### config.mk
export PLATFORM = ihp-sg13g2
export DESIGN_NAME = fetch_ctrl
export DESIGN_NICKNAME = d
export VERILOG_FILES = /design/src/rtl/fetch_pkg.sv /design/src/rtl/fetch_predecode.sv /design/src/rtl/fetch_ctrl.sv
export SDC_FILE = /design/constraint.sdc
export NUM_CORES = 1
export LEC_CHECK = 0
export ABC_AREA = 1
export BUFFER_PORTS_ARGS = -buffer_cell sg13g2_buf_4
export CAP_MARGIN = 5
export CORE_MARGIN = 22
export CORE_UTILIZATION = 25
export DETAILED_ROUTE_END_ITERATION = 10
export PLACE_DENSITY = 0.49
export SKIP_CTS_REPAIR_TIMING = 1
export SYNTH_ARGS = -nofsm -noshare
export SYNTH_HDL_FRONTEND = slang
export SYNTH_HIERARCHICAL = 1
export SYNTH_SLANG_ARGS = --single-unit
### constraint.sdc
create_clock -name Clk2 -period 1 [get_ports Clk2]
set_clock_uncertainty 0.15 [all_clocks]
set_input_delay 0.1 -clock Clk2 [delete_from_list [all_inputs] [get_ports Clk2]]
set_output_delay 0.1 -clock Clk2 [all_outputs]
set_load 0.02 [all_outputs]
### src/rtl/fetch_pkg.sv
// -----------------------------------------------------------------------------
// fetch_pkg
// Shared definitions for the instruction fetch controller:
//   - state_t   : 3-bit FSM state encoding
//   - JMP_OP / BR_OP / HLT_OP : default opcode values in instr[15:12]
//   - OPC_MSB / OPC_LSB       : opcode field position
//   - OFF_W                   : width of the relative word offset field
//   - opcode_of()             : extracts the opcode field from an instruction
// -----------------------------------------------------------------------------
package fetch_pkg;

  typedef enum logic [2:0] {
    ST_IDLE = 3'd0,
    ST_REQ  = 3'd1,
    ST_HOLD = 3'd2,
    ST_UPD  = 3'd3,
    ST_HALT = 3'd4
  } state_t;

  localparam logic [3:0] JMP_OP = 4'hC;
  localparam logic [3:0] BR_OP  = 4'hD;
  localparam logic [3:0] HLT_OP = 4'hF;

  localparam int OPC_MSB = 15;
  localparam int OPC_LSB = 12;
  localparam int OFF_W   = 12;

  function automatic logic [3:0] opcode_of(input logic [15:0] word);
    return word[OPC_MSB:OPC_LSB];
  endfunction

endpackage

### src/rtl/fetch_predecode.sv
// -----------------------------------------------------------------------------
// fetch_predecode
// Combinational pre-decode of the instruction register for the PC update.
// Ports:
//   i_instr   [15:0]  instruction register contents
//   i_cond            branch condition from execute
//   o_is_jump         relative jump taken (JMP, or BR with i_cond=1)
//   o_is_halt         opcode is the halt opcode
//   o_offset  [11:0]  instr[11:0] when the jump is taken, else zero
// -----------------------------------------------------------------------------
module fetch_predecode #(
  parameter logic [3:0] JMP_OP = fetch_pkg::JMP_OP,
  parameter logic [3:0] BR_OP  = fetch_pkg::BR_OP,
  parameter logic [3:0] HLT_OP = fetch_pkg::HLT_OP
) (
  input  logic [15:0] i_instr,
  input  logic        i_cond,
  output logic        o_is_jump,
  output logic        o_is_halt,
  output logic [11:0] o_offset
);
  import fetch_pkg::*;

  logic [3:0] w_opc;

  assign w_opc     = opcode_of(i_instr);
  assign o_is_jump = (w_opc == JMP_OP) || ((w_opc == BR_OP) && i_cond);
  assign o_is_halt = (w_opc == HLT_OP);
  assign o_offset  = o_is_jump ? i_instr[OFF_W-1:0] : '0;

endmodule

### src/rtl/fetch_ctrl.sv
// -----------------------------------------------------------------------------
// fetch_ctrl
// Instruction fetch controller: fetches one word at PC over a req/ready
// handshake, holds it for decode over a valid/ack handshake, then issues one
// updatePC strobe with pre-decoded jump/offset for the PC register.
// Build option: HALT_DETECT_EN - when defined, an acked HLT_OP instruction
// parks the controller in HALT (halted=1) until reset; otherwise HLT_OP is an
// ordinary PC+1 instruction and halted is tied to 0.
// Ports:
//   Clk2               clock, posedge
//   reset              asynchronous, active-high
//   PC        [15:0]   current program counter
//   mem_addr  [15:0]   instruction memory address (PC while requesting)
//   mem_req            fetch request
//   mem_ready          mem_rdata valid this cycle
//   mem_rdata [15:0]   fetched instruction word
//   instr     [15:0]   instruction register
//   instr_valid        instr valid for decode
//   instr_ack          decode accepts instr
//   cond               branch condition, used only in the update cycle
//   updatePC           one-cycle PC update strobe
//   jump               1: PC+offset, 0: PC+1
//   offset    [11:0]   two's-complement word offset
//   halted             controller is halted
// -----------------------------------------------------------------------------
module fetch_ctrl #(
  parameter logic [3:0] JMP_OP = fetch_pkg::JMP_OP,
  parameter logic [3:0] BR_OP  = fetch_pkg::BR_OP,
  parameter logic [3:0] HLT_OP = fetch_pkg::HLT_OP
) (
  input  logic        Clk2,
  input  logic        reset,
  input  logic [15:0] PC,
  output logic [15:0] mem_addr,
  output logic        mem_req,
  input  logic        mem_ready,
  input  logic [15:0] mem_rdata,
  output logic [15:0] instr,
  output logic        instr_valid,
  input  logic        instr_ack,
  input  logic        cond,
  output logic        updatePC,
  output logic        jump,
  output logic [11:0] offset,
  output logic        halted
);
  import fetch_pkg::*;

  state_t      r_state;
  state_t      w_next;
  logic [15:0] r_instr;
  logic        w_is_jump;
  logic        w_is_halt;
  logic [11:0] w_offset;

  fetch_predecode #(
    .JMP_OP (JMP_OP),
    .BR_OP  (BR_OP),
    .HLT_OP (HLT_OP)
  ) u_predecode (
    .i_instr   (r_instr),
    .i_cond    (cond),
    .o_is_jump (w_is_jump),
    .o_is_halt (w_is_halt),
    .o_offset  (w_offset)
  );

`ifndef HALT_DETECT_EN
  logic w_unused_halt;
  assign w_unused_halt = w_is_halt;
`endif

  always_ff @(posedge Clk2 or posedge reset) begin
    if (reset) r_state <= ST_IDLE;
    else       r_state <= w_next;
  end

  // The register only loads in REQ, so mem_ready/mem_rdata outside REQ
  // can never disturb the word decode is looking at.
  always_ff @(posedge Clk2 or posedge reset) begin
    if (reset)                                r_instr <= 16'h0000;
    else if ((r_state == ST_REQ) && mem_ready) r_instr <= mem_rdata;
  end

  assign instr = r_instr;

  always_comb begin
    w_next      = r_state;
    mem_req     = 1'b0;
    mem_addr    = 16'h0000;
    instr_valid = 1'b0;
    updatePC    = 1'b0;
    jump        = 1'b0;
    offset      = 12'h000;
    halted      = 1'b0;
    case (r_state)
      ST_IDLE: w_next = ST_REQ;
      ST_REQ: begin
        // PC has already been updated at the previous UPD edge, so the
        // address issued here is never stale.
        mem_req  = 1'b1;
        mem_addr = PC;
        if (mem_ready) w_next = ST_HOLD;
      end
      ST_HOLD: begin
        instr_valid = 1'b1;
        if (instr_ack) begin
`ifdef HALT_DETECT_EN
          w_next = w_is_halt ? ST_HALT : ST_UPD;
`else
          w_next = ST_UPD;
`endif
        end
      end
      ST_UPD: begin
        // cond feeds jump only here, so its value during HOLD is irrelevant.
        updatePC = 1'b1;
        jump     = w_is_jump;
        offset   = w_offset;
        w_next   = ST_REQ;
      end
`ifdef HALT_DETECT_EN
      ST_HALT: halted = 1'b1;
`endif
      default: w_next = ST_IDLE;
    endcase
  end

endmodule
==> out/results.tsv, run 1 <==
metric	value	unit
max incr delay on CP	200	ps
Worst R2R Path Depth	7	
Slowest cell on crit path	dfrbpq_2	
max-fanout violation count	0	
Endpoint, Worst Hold	r_state[1]$_DFFE_PP0P_	
number of H-tree levels	2	
Tot GR Track Use	4.62	%
final std cells w/o fill	275	
Hold Path Stages	4	
Ys Warns	4	
final hold vios	0	
DR pass1 iterations	4	
slew margin rel.	92.6	%
fillers	473	
multi-input combinational cell area	0.00105	mm^2
Crit Path Max Fanout	8	
final cell utilization of the core	52.0	%
area delta synth->final	104	%
Vias per Instance	4.63	
Syn Std Cell Area	0.00212	mm^2
initial cell density of the core	25.5	%
Clock Power Share	7.0	%
Die W	136	um
Antenna Nets Post-Route	0	
Setup crit end kind	output port	
Final HPWL DP	5450	um
delay-heaviest family, CP	simple AND/OR/NAND/NOR gates	
initial antenna violation count	0	
Well Taps	0	
Reg area	889	um^2
ANT cells	0	
fin crit share	116	%
clock root buffer	buf_4	
worst path cell trace	nand2_2, nand2_2, buf_8, nor3_2, nor2b_2, buf_8	
P_int	3.33	mW
Final Max Tran Viols	0	
GPL Wtd Cong	0.519	
final net count	312	
Reg power frac	32.3	%
via count of the first global-routing pass	1242	
unrepaired setup endpoints after global routing	true	
total grt overflow	0	
# DRC	0	
final wirelength	6880	um
maxcap violations	0	
Mean Syn Cell Area	14.3	um^2
WL/cell	25.0	um
Max Fclk	865	MHz
cells after synthesis	148	
# IOs	86	
Pwr Density	1160	mW/mm^2
failing checks	negative setup slack	
DRT Metal2 WL	4220	um
end of the worst register-to-register path	instr[1]$_DFFE_PP0P_	
sw power	1.69	mW
Worst VDD drop	19.1	mV
Metal4 WL	99	um
share of layout cells above drive strength 1	58.9	%
run status	finished, violations left	
Worst Hold Class	in -> reg	
CP required	750	ps
Port Buf Inserts	84	
CTS tree	built	
Worst EP arrival	910	ps
DR vias	1273	
leak pwr	303	nW
Hold Crit Start	mem_ready	
Metal3 WL	2560	um
startpoint types	register	
first-pass GRT wire length	8910	um
clock latency on the worst-skew pair	190	ps
row count	24	
maximum number of pins on one net before global-route repair	9	
CTS max path bufs	2	
Core Box Area	0.00832	mm^2
reg2reg start	r_state[0]$_DFFE_PP0P_	
Sw Share	33.7	%
die footprint	0.0185	mm^2
clock sinks	18	
Worst Max-Slew Pin Slew	184	ps
drt initial violations	48	
WS Path Type	reg -> out	
CTS clk-pin slew, worst paths	40	ps
crit path buf inv count	2	
Gate power share	60.6	%
flop2flop setup slack	40	ps
placed insts	244	
die span in y	136	um
final setup fails	30	
total CTS buffers	5	
Mapped Nets	185	
crit path time final	1160	ps
worst setup margin	-157	ps
==> worst max path at each step <==
stage | start | end | slack (ps) | depth (start not counted)
floorplan | instr[15]$_DFFE_PP0P_ | offset[0] | 10 | 4
global placement | r_state[0]$_DFFE_PP0P_ | jump | 10 | 4
detailed placement | r_state[0]$_DFFE_PP0P_ | jump | 9 | 4
CTS | r_state[0]$_DFFE_PP0P_ | jump | -210 | 4
global route | instr[12]$_DFFE_PP0P_ | offset[7] | -220 | 6
finish | instr[12]$_DFFE_PP0P_ | offset[7] | -160 | 6
==> sequential cells by signal, indices dropped and copies added (netlist names) <==
register	count
instr	16
r_state	2
==> through the flow <==
step	total power [mW]	area [um^2]	hold WS (ps)	setup TNS, ps	setup slack, ps
after floorplan	2.82	2120	50.9	0	10.1
after global placement	3.84	3360	120	0	9.82
after detailed placement	3.83	3360	123	0	8.91
after CTS	4.20	3450	-77.5	-4660	-207
after global routing	5.28	4330	92.3	-4790	-223
final	5.02	4330	90.8	-2960	-157
==> routing by layer <==
metal | global-route usage, % | up-vias | part of all wire [%]
Metal5 | 0 | - | 0
Metal4 | 0 | 0 | 1.4
Metal3 | 7.07 | 13 | 37
Metal2 | 12.0 | 542 | 61
Metal1 | - | 718 | -
==> power by group through the flow <==
stage	sequential, mW	combinational [mW]	clock [mW]
2_1_floorplan	1.76	1.06	0
3_3_place_gp	1.62	2.21	0
4_1_cts	1.62	2.21	0.364
5_1_grt	1.65	3.23	0.395
3_5_place_dp	1.63	2.20	0
6_report	1.62	3.04	0.353
==> layout make-up <==
class / instances / share of cell area, %
tie: 1 / 0.168
timing repair buffer: 130 / 50.4
inverter: 19 / 2.73
clock inverter: 2 / 0.252
sequential: 18 / 20.5
multi-input combinational: 100 / 24.3
clock buffer: 5 / 1.68
==> tightest hold or removal path: stages <==
cell and delay, ps:
buf_4 60, nand3_1 70, buf_2 110, nand2b_1 50
==> layout by cell type, fill, tap and decap left out <==
| cell | n |
|---|---|
| buf_1 | 10 |
| buf_16 | 2 |
| buf_2 | 7 |
| buf_4 | 64 |
| buf_8 | 34 |
| dfrbpq_1 | 14 |
| dfrbpq_2 | 4 |
| dlygate4sd3_1 | 18 |
| inv_1 | 17 |
| inv_2 | 2 |
| inv_4 | 2 |
| nand2_1 | 32 |
| nand2_2 | 4 |
| nand2b_1 | 1 |
| nand3_1 | 17 |
| nor2_2 | 3 |
| nor2b_1 | 2 |
| nor2b_2 | 28 |
| nor3_1 | 1 |
| nor3_2 | 12 |
| tielo | 1 |
Power figures use the tool's default switching activity.
==> run 2: changes to the inputs <==
--- a/config.mk
+++ b/config.mk
@@ -5,13 +5,12 @@
 export SDC_FILE = /design/constraint.sdc
 export NUM_CORES = 1
 export LEC_CHECK = 0
-export ABC_AREA = 1
+export ABC_AREA = 0
 export BUFFER_PORTS_ARGS = -buffer_cell sg13g2_buf_4
 export CAP_MARGIN = 5
-export CORE_MARGIN = 22
 export CORE_UTILIZATION = 25
 export DETAILED_ROUTE_END_ITERATION = 10
-export PLACE_DENSITY = 0.49
+export PLACE_DENSITY = 0.5
 export SKIP_CTS_REPAIR_TIMING = 1
 export SYNTH_ARGS = -nofsm -noshare
 export SYNTH_HDL_FRONTEND = slang
==> run 2 against run 1 <==
Net effect:
- the flow still finishes with violations (negative setup slack)
- largest cell class unchanged
- sequential share of layout area rose by 1.9 points
- utilization decreased by 0.47 points
- worst setup slack worse by 22 ps
- total power fell by 2.8%
- non-clock buffer count shrank 3
- die area is 17% lower
- register-to-register slack is essentially flat
- critical path type unchanged
- clock-buffer cell count unchanged
- worst hold slack got worse by 82 ps
- critical endpoint is now offset[11]
- synthesized cell count is 27% lower
- global-route usage grew 0.68 points
==> out/results.tsv, run 2 <==
metric	value	unit	change
worst setup margin	-178	ps	-21.6 ps
most frequent cells in the layout	buf_4 (70), and2_1 (27), buf_8 (27)		
clock latency on the worst-skew pair	190	ps	about the same
Final HPWL DP	5000	um	-8.2%
slew margin rel.	93.9	%	+1.2 points
leak pwr	280	nW	-7.7%
total CTS buffers	5		unchanged
Pwr Density	1230	mW/mm^2	+6.2%
Worst R2R Path Depth	3		-4
first-pass GRT wire length	8760	um	-1.6%
die span in y	124	um	-8.9%
Port Buf Inserts	84		unchanged
# DRC	0		unchanged
startpoint types	register		
clock sinks	18		unchanged
total grt overflow	0		unchanged
Worst path depth	5		-1
DR pass1 iterations	3		-1
Worst VDD drop	12.5	mV	-34%
maxcap violations	0		unchanged
Max Fclk	849	MHz	-1.8%
Worst Hold Class	in -> async		
clock root buffer	buf_4		
Final Power	4.88	mW	-2.8%
GPL Wtd Cong	0.586		+13%
run status	finished, violations left		
initial antenna violation count	0		unchanged
Well Taps	0		unchanged
ANT cells	0		unchanged
failing checks	negative setup slack		
Vias per Instance	4.75		+2.6%
max reg flops	16		unchanged
final net count	270		-13%
via count of the first global-routing pass	1197		-3.6%
CTS clk-pin slew, worst paths	40	ps	about the same
Mean Syn Cell Area	18.3	um^2	+28%
commonest non-fill, non-tap cell in the layout	buf_4		
Worst EP arrival	930	ps	+20 ps
Crit Path Max Fanout	5		-3
Ys Warns	4		unchanged
delay-heaviest family, CP	simple AND/OR/NAND/NOR gates		
fin crit share	118	%	+2.2 points
crit path time final	1180	ps	+21.6 ps
DR vias	1107		-13%
WS Path Type	reg -> out		
final setup fails	30		unchanged
row count	23		-4.2%
max incr delay on CP	190	ps	about the same
number of H-tree levels	2		unchanged
Die W	124	um	-8.9%
Core Box Area	0.00768	mm^2	-7.7%
Tot GR Track Use	5.30	%	+0.68 points
CP required	750	ps	about the same
share of layout cells above drive strength 1	51.9	%	-7.0 points
CTS max path bufs	2		unchanged
final wirelength	6090	um	-11%
WL/cell	26.2	um	+4.5%
unrepaired setup endpoints after global routing	true		
maximum number of pins on one net before global-route repair	9		unchanged
final hold vios	0		unchanged
Final Max Tran Viols	0		unchanged
die footprint	0.0154	mm^2	-17%
crit path buf inv count	2		unchanged
max-fanout violation count	0		unchanged
Setup crit end kind	output port		
CTS tree	built		
initial cell density of the core	25.8	%	+0.30 points
final cell utilization of the core	51.6	%	-0.47 points
Mapped Nets	145		-22%
Syn Std Cell Area	0.00198	mm^2	-6.6%
cells after synthesis	108		-27%
drt initial violations	42		-13%
# IOs	86		unchanged
area delta synth->final	100	%	
Slowest cell on crit path	dfrbpq_2		
worst path cell trace	nand2_2, buf_2, nor4_1, and2_1, buf_4		
Antenna Nets Post-Route	0		unchanged
Worst Max-Slew Pin Slew	154	ps	-30.5 ps
-- run 2: path summary, 6_finish.rpt --
path	from	end	slack, ps
setup reg to reg	r_state[1]$_DFFE_PP0P_	instr[9]$_DFFE_PP0P_	50
hold / removal	reset	instr[11]$_DFFE_PP0P_	9
hold reg to reg	instr[10]$_DFFE_PP0P_	instr[10]$_DFFE_PP0P_	180
min in group Clk2	mem_ready	instr[11]$_DFFE_PP0P_	170
setup / recovery	instr[14]$_DFFE_PP0P_	offset[11]	-180
max in group asynchronous	reset	instr[0]$_DFFE_PP0P_	480
-- run 2: metrics by stage --
step	std cells	worst slack (ps)	hold WS, ps	setup TNS (ps)	area, um^2
final	233	-178	8.97	-3890	3960
after global routing	233	-258	0.312	-6090	3960
after CTS	207	-226	-84.5	-6090	3330
after detailed placement	200	-12.2	118	-60.0	3240
after global placement	200	1.06	115	0	3240
after floorplan	108	47.4	28.7	0	1980
-- run 2: layer usage --
layer	vias up	routed length, um	GRT usage [%]	part of all wire [%]
Metal1	611	-	-	-
Metal2	494	3380	13.0	55
Metal4	0	9	0	0.15
Metal3	2	2700	8.69	44
Metal5	-	0	0	0
-- run 2: report_power, final --
group	internal, mW	switching, mW
Clock	0.190	0.176
Combinational	1.67	1.19
Sequential	1.48	0.178
Total	3.34	1.54
-- run 2: area by class of cell --
class / instances / area [um^2]
flip-flops and latches: 18 / 889
fillers: 430 / 3720
repair buffers: 127 / 2000
multi-input cells: 66 / 898
clock buffers: 5 / 72.6
clock inverters: 2 / 10.9
inverters: 14 / 76.2
tie cells: 1 / 7.26
==> run 3: changes to the inputs <==
==> constraint.sdc (replaced) <==
create_clock -name Clk2 -period 1.2 [get_ports Clk2]
set_clock_uncertainty 0.15 [all_clocks]
set_input_delay 0.12 -clock Clk2 [delete_from_list [all_inputs] [get_ports Clk2]]
set_output_delay 0.12 -clock Clk2 [all_outputs]
set_load 0.005 [all_outputs]
==> run 3 against run 2 <==
Net effect:
- first-iteration DRC count up 60%
- largest power group unchanged
- sequential share of layout area up 1.2 points
- critical path depth unchanged
- the run now ends clean
- cell count up 0.43%
- highest routed layer is now Metal3
- largest cell class unchanged
==> out/results.tsv, run 3 (synthesized netlist as in run 2, its figures left out) <==
metric	value	unit	change
Worst VDD drop	4.79	mV	-62%
final wirelength	6030	um	-1.0%
DR vias	1101		-0.54%
Core Box Area	0.00768	mm^2	unchanged
Sw Share	27.3	%	-4.4 points
CP required	930	ps	+180 ps
final hold vios	0		unchanged
Worst EP arrival	910	ps	-20 ps
max-fanout violation count	0		unchanged
clock latency on the worst-skew pair	180	ps	about the same
# IOs	86		unchanged
CTS clk-pin slew, worst paths	40	ps	about the same
sw power	0.962	mW	-38%
Die W	124	um	unchanged
max reg flops	16		unchanged
Well Taps	0		unchanged
number of H-tree levels	2		unchanged
clock sinks	18		unchanged
Reg power frac	39.4	%	+5.5 points
CTS max path bufs	2		unchanged
WS Path Type	reg -> out		
Final Max Tran Viols	0		unchanged
Tot GR Track Use	5.24	%	-0.059 points
P_int	2.57	mW	-23%
DR pass1 iterations	4		+1
first-pass GRT wire length	8600	um	-1.8%
GPL Wtd Cong	0.598		+2.1%
leak pwr	281	nW	+0.46%
Final HPWL DP	4890	um	-2.2%
slew margin rel.	90.4	%	-3.5 points
fin crit share	98.1	%	
die span in y	124	um	unchanged
area delta synth->final	90.5	%	
Final Power	3.53	mW	-28%
startpoint types	register		
Gate power share	52.1	%	-6.5 points
Vias per Instance	4.71		-0.97%
Max Fclk	849	MHz	
die footprint	0.0154	mm^2	unchanged
clock root buffer	buf_4		
final net count	271		+0.37%
Clock Power Share	8.5	%	+1.0 points
maxcap violations	0		unchanged
CTS tree	built		
final cell utilization of the core	49.1	%	-2.5 points
row count	23		unchanged
initial cell density of the core	25.8	%	unchanged
final setup fails	0		-100%
maximum number of pins on one net before global-route repair	9		unchanged
total grt overflow	0		unchanged
initial antenna violation count	0		unchanged
via count of the first global-routing pass	1154		-3.6%
total CTS buffers	5		unchanged
run status	finished, final reports clean		
commonest non-fill, non-tap cell in the layout	buf_4		
share of layout cells above drive strength 1	52.1	%	+0.21 points
Pwr Density	937	mW/mm^2	-24%
Setup crit end kind	output port		
WL/cell	25.8	um	-1.5%
Crit Path Max Fanout	4		-1
# DRC	0		unchanged
drt initial violations	67		+60%
most frequent cells in the layout	buf_4 (90), and2_1 (28), dlygate4sd3_1 (18)		
Worst Max-Slew Pin Slew	242	ps	+88.0 ps
unrepaired setup endpoints after global routing	true		
Antenna Nets Post-Route	0		unchanged
Port Buf Inserts	84		unchanged
Worst Hold Class	in -> async		
ANT cells	0		unchanged
crit path time final	1180	ps	
[run 3: layer usage]
| layer | track usage (%) | vias to the layer above | wire [um] |
|---|---|---|---|
| Metal2 | 12.7 | 487 | 3330 |
| Metal4 | 0 | 0 | 0 |
| Metal5 | 0 | - | 0 |
| Metal1 | - | 614 | - |
| Metal3 | 8.71 | 0 | 2700 |
[run 3: path summary, 6_finish.rpt]
kind | cells after the start | slack [ps] | from | endpoint
hold / removal | 2 | 40 | reset | instr[13]$_DFFE_PP0P_
hold reg to reg | 1 | 180 | instr[5]$_DFFE_PP0P_ | instr[5]$_DFFE_PP0P_
min in group Clk2 | 3 | 130 | mem_ready | instr[4]$_DFFE_PP0P_
setup / recovery | 5 | 20 | instr[14]$_DFFE_PP0P_ | offset[4]
max in group asynchronous | 3 | 550 | reset | instr[7]$_DFFE_PP0P_
setup reg to reg | 3 | 130 | r_state[1]$_DFFE_PP0P_ | instr[6]$_DFFE_PP0P_
[run 3: metrics by stage]
stage	setup WS [ps]	std cells	hold WS [ps]	setup TNS (ps)	instance area [um^2]
final	22.4	234	35.7	0	3770
after CTS	-108	201	-65.6	-1980	3240
after global routing	-47.6	234	32.2	-419	3770
after floorplan	321	108	48.7	0	1980
after detailed placement	107	194	133	0	3160
after global placement	128	194	132	0	3160
[run 3: worst max-delay path, stage by stage (launching register included)]
cell and delay, ps:
dfrbpq_2 190, nand2_2 90, buf_2 100, nor4_1 130, and2_1 120, buf_4 90
[run 3: power by group through the flow]
| stage | clock network [mW] | logic (mW) | registers (mW) |
|---|---|---|---|
| finish | 0.299 | 1.84 | 1.39 |
| global route | 0.341 | 1.99 | 1.42 |
| CTS | 0.308 | 1.55 | 1.40 |
| detailed placement | 0 | 1.54 | 1.41 |
| global placement | 0 | 1.53 | 1.40 |
| floorplan | 0 | 0.799 | 1.35 |
[run 3: layout make-up]
class / instances / area, um^2
flip-flops and latches: 18 / 891
inverters: 14 / 76.2
tie cells: 1 / 7.26
multi-input cells: 66 / 907
fillers: 458 / 3910
clock buffers: 5 / 72.6
clock inverters: 2 / 10.9
repair buffers: 128 / 1800
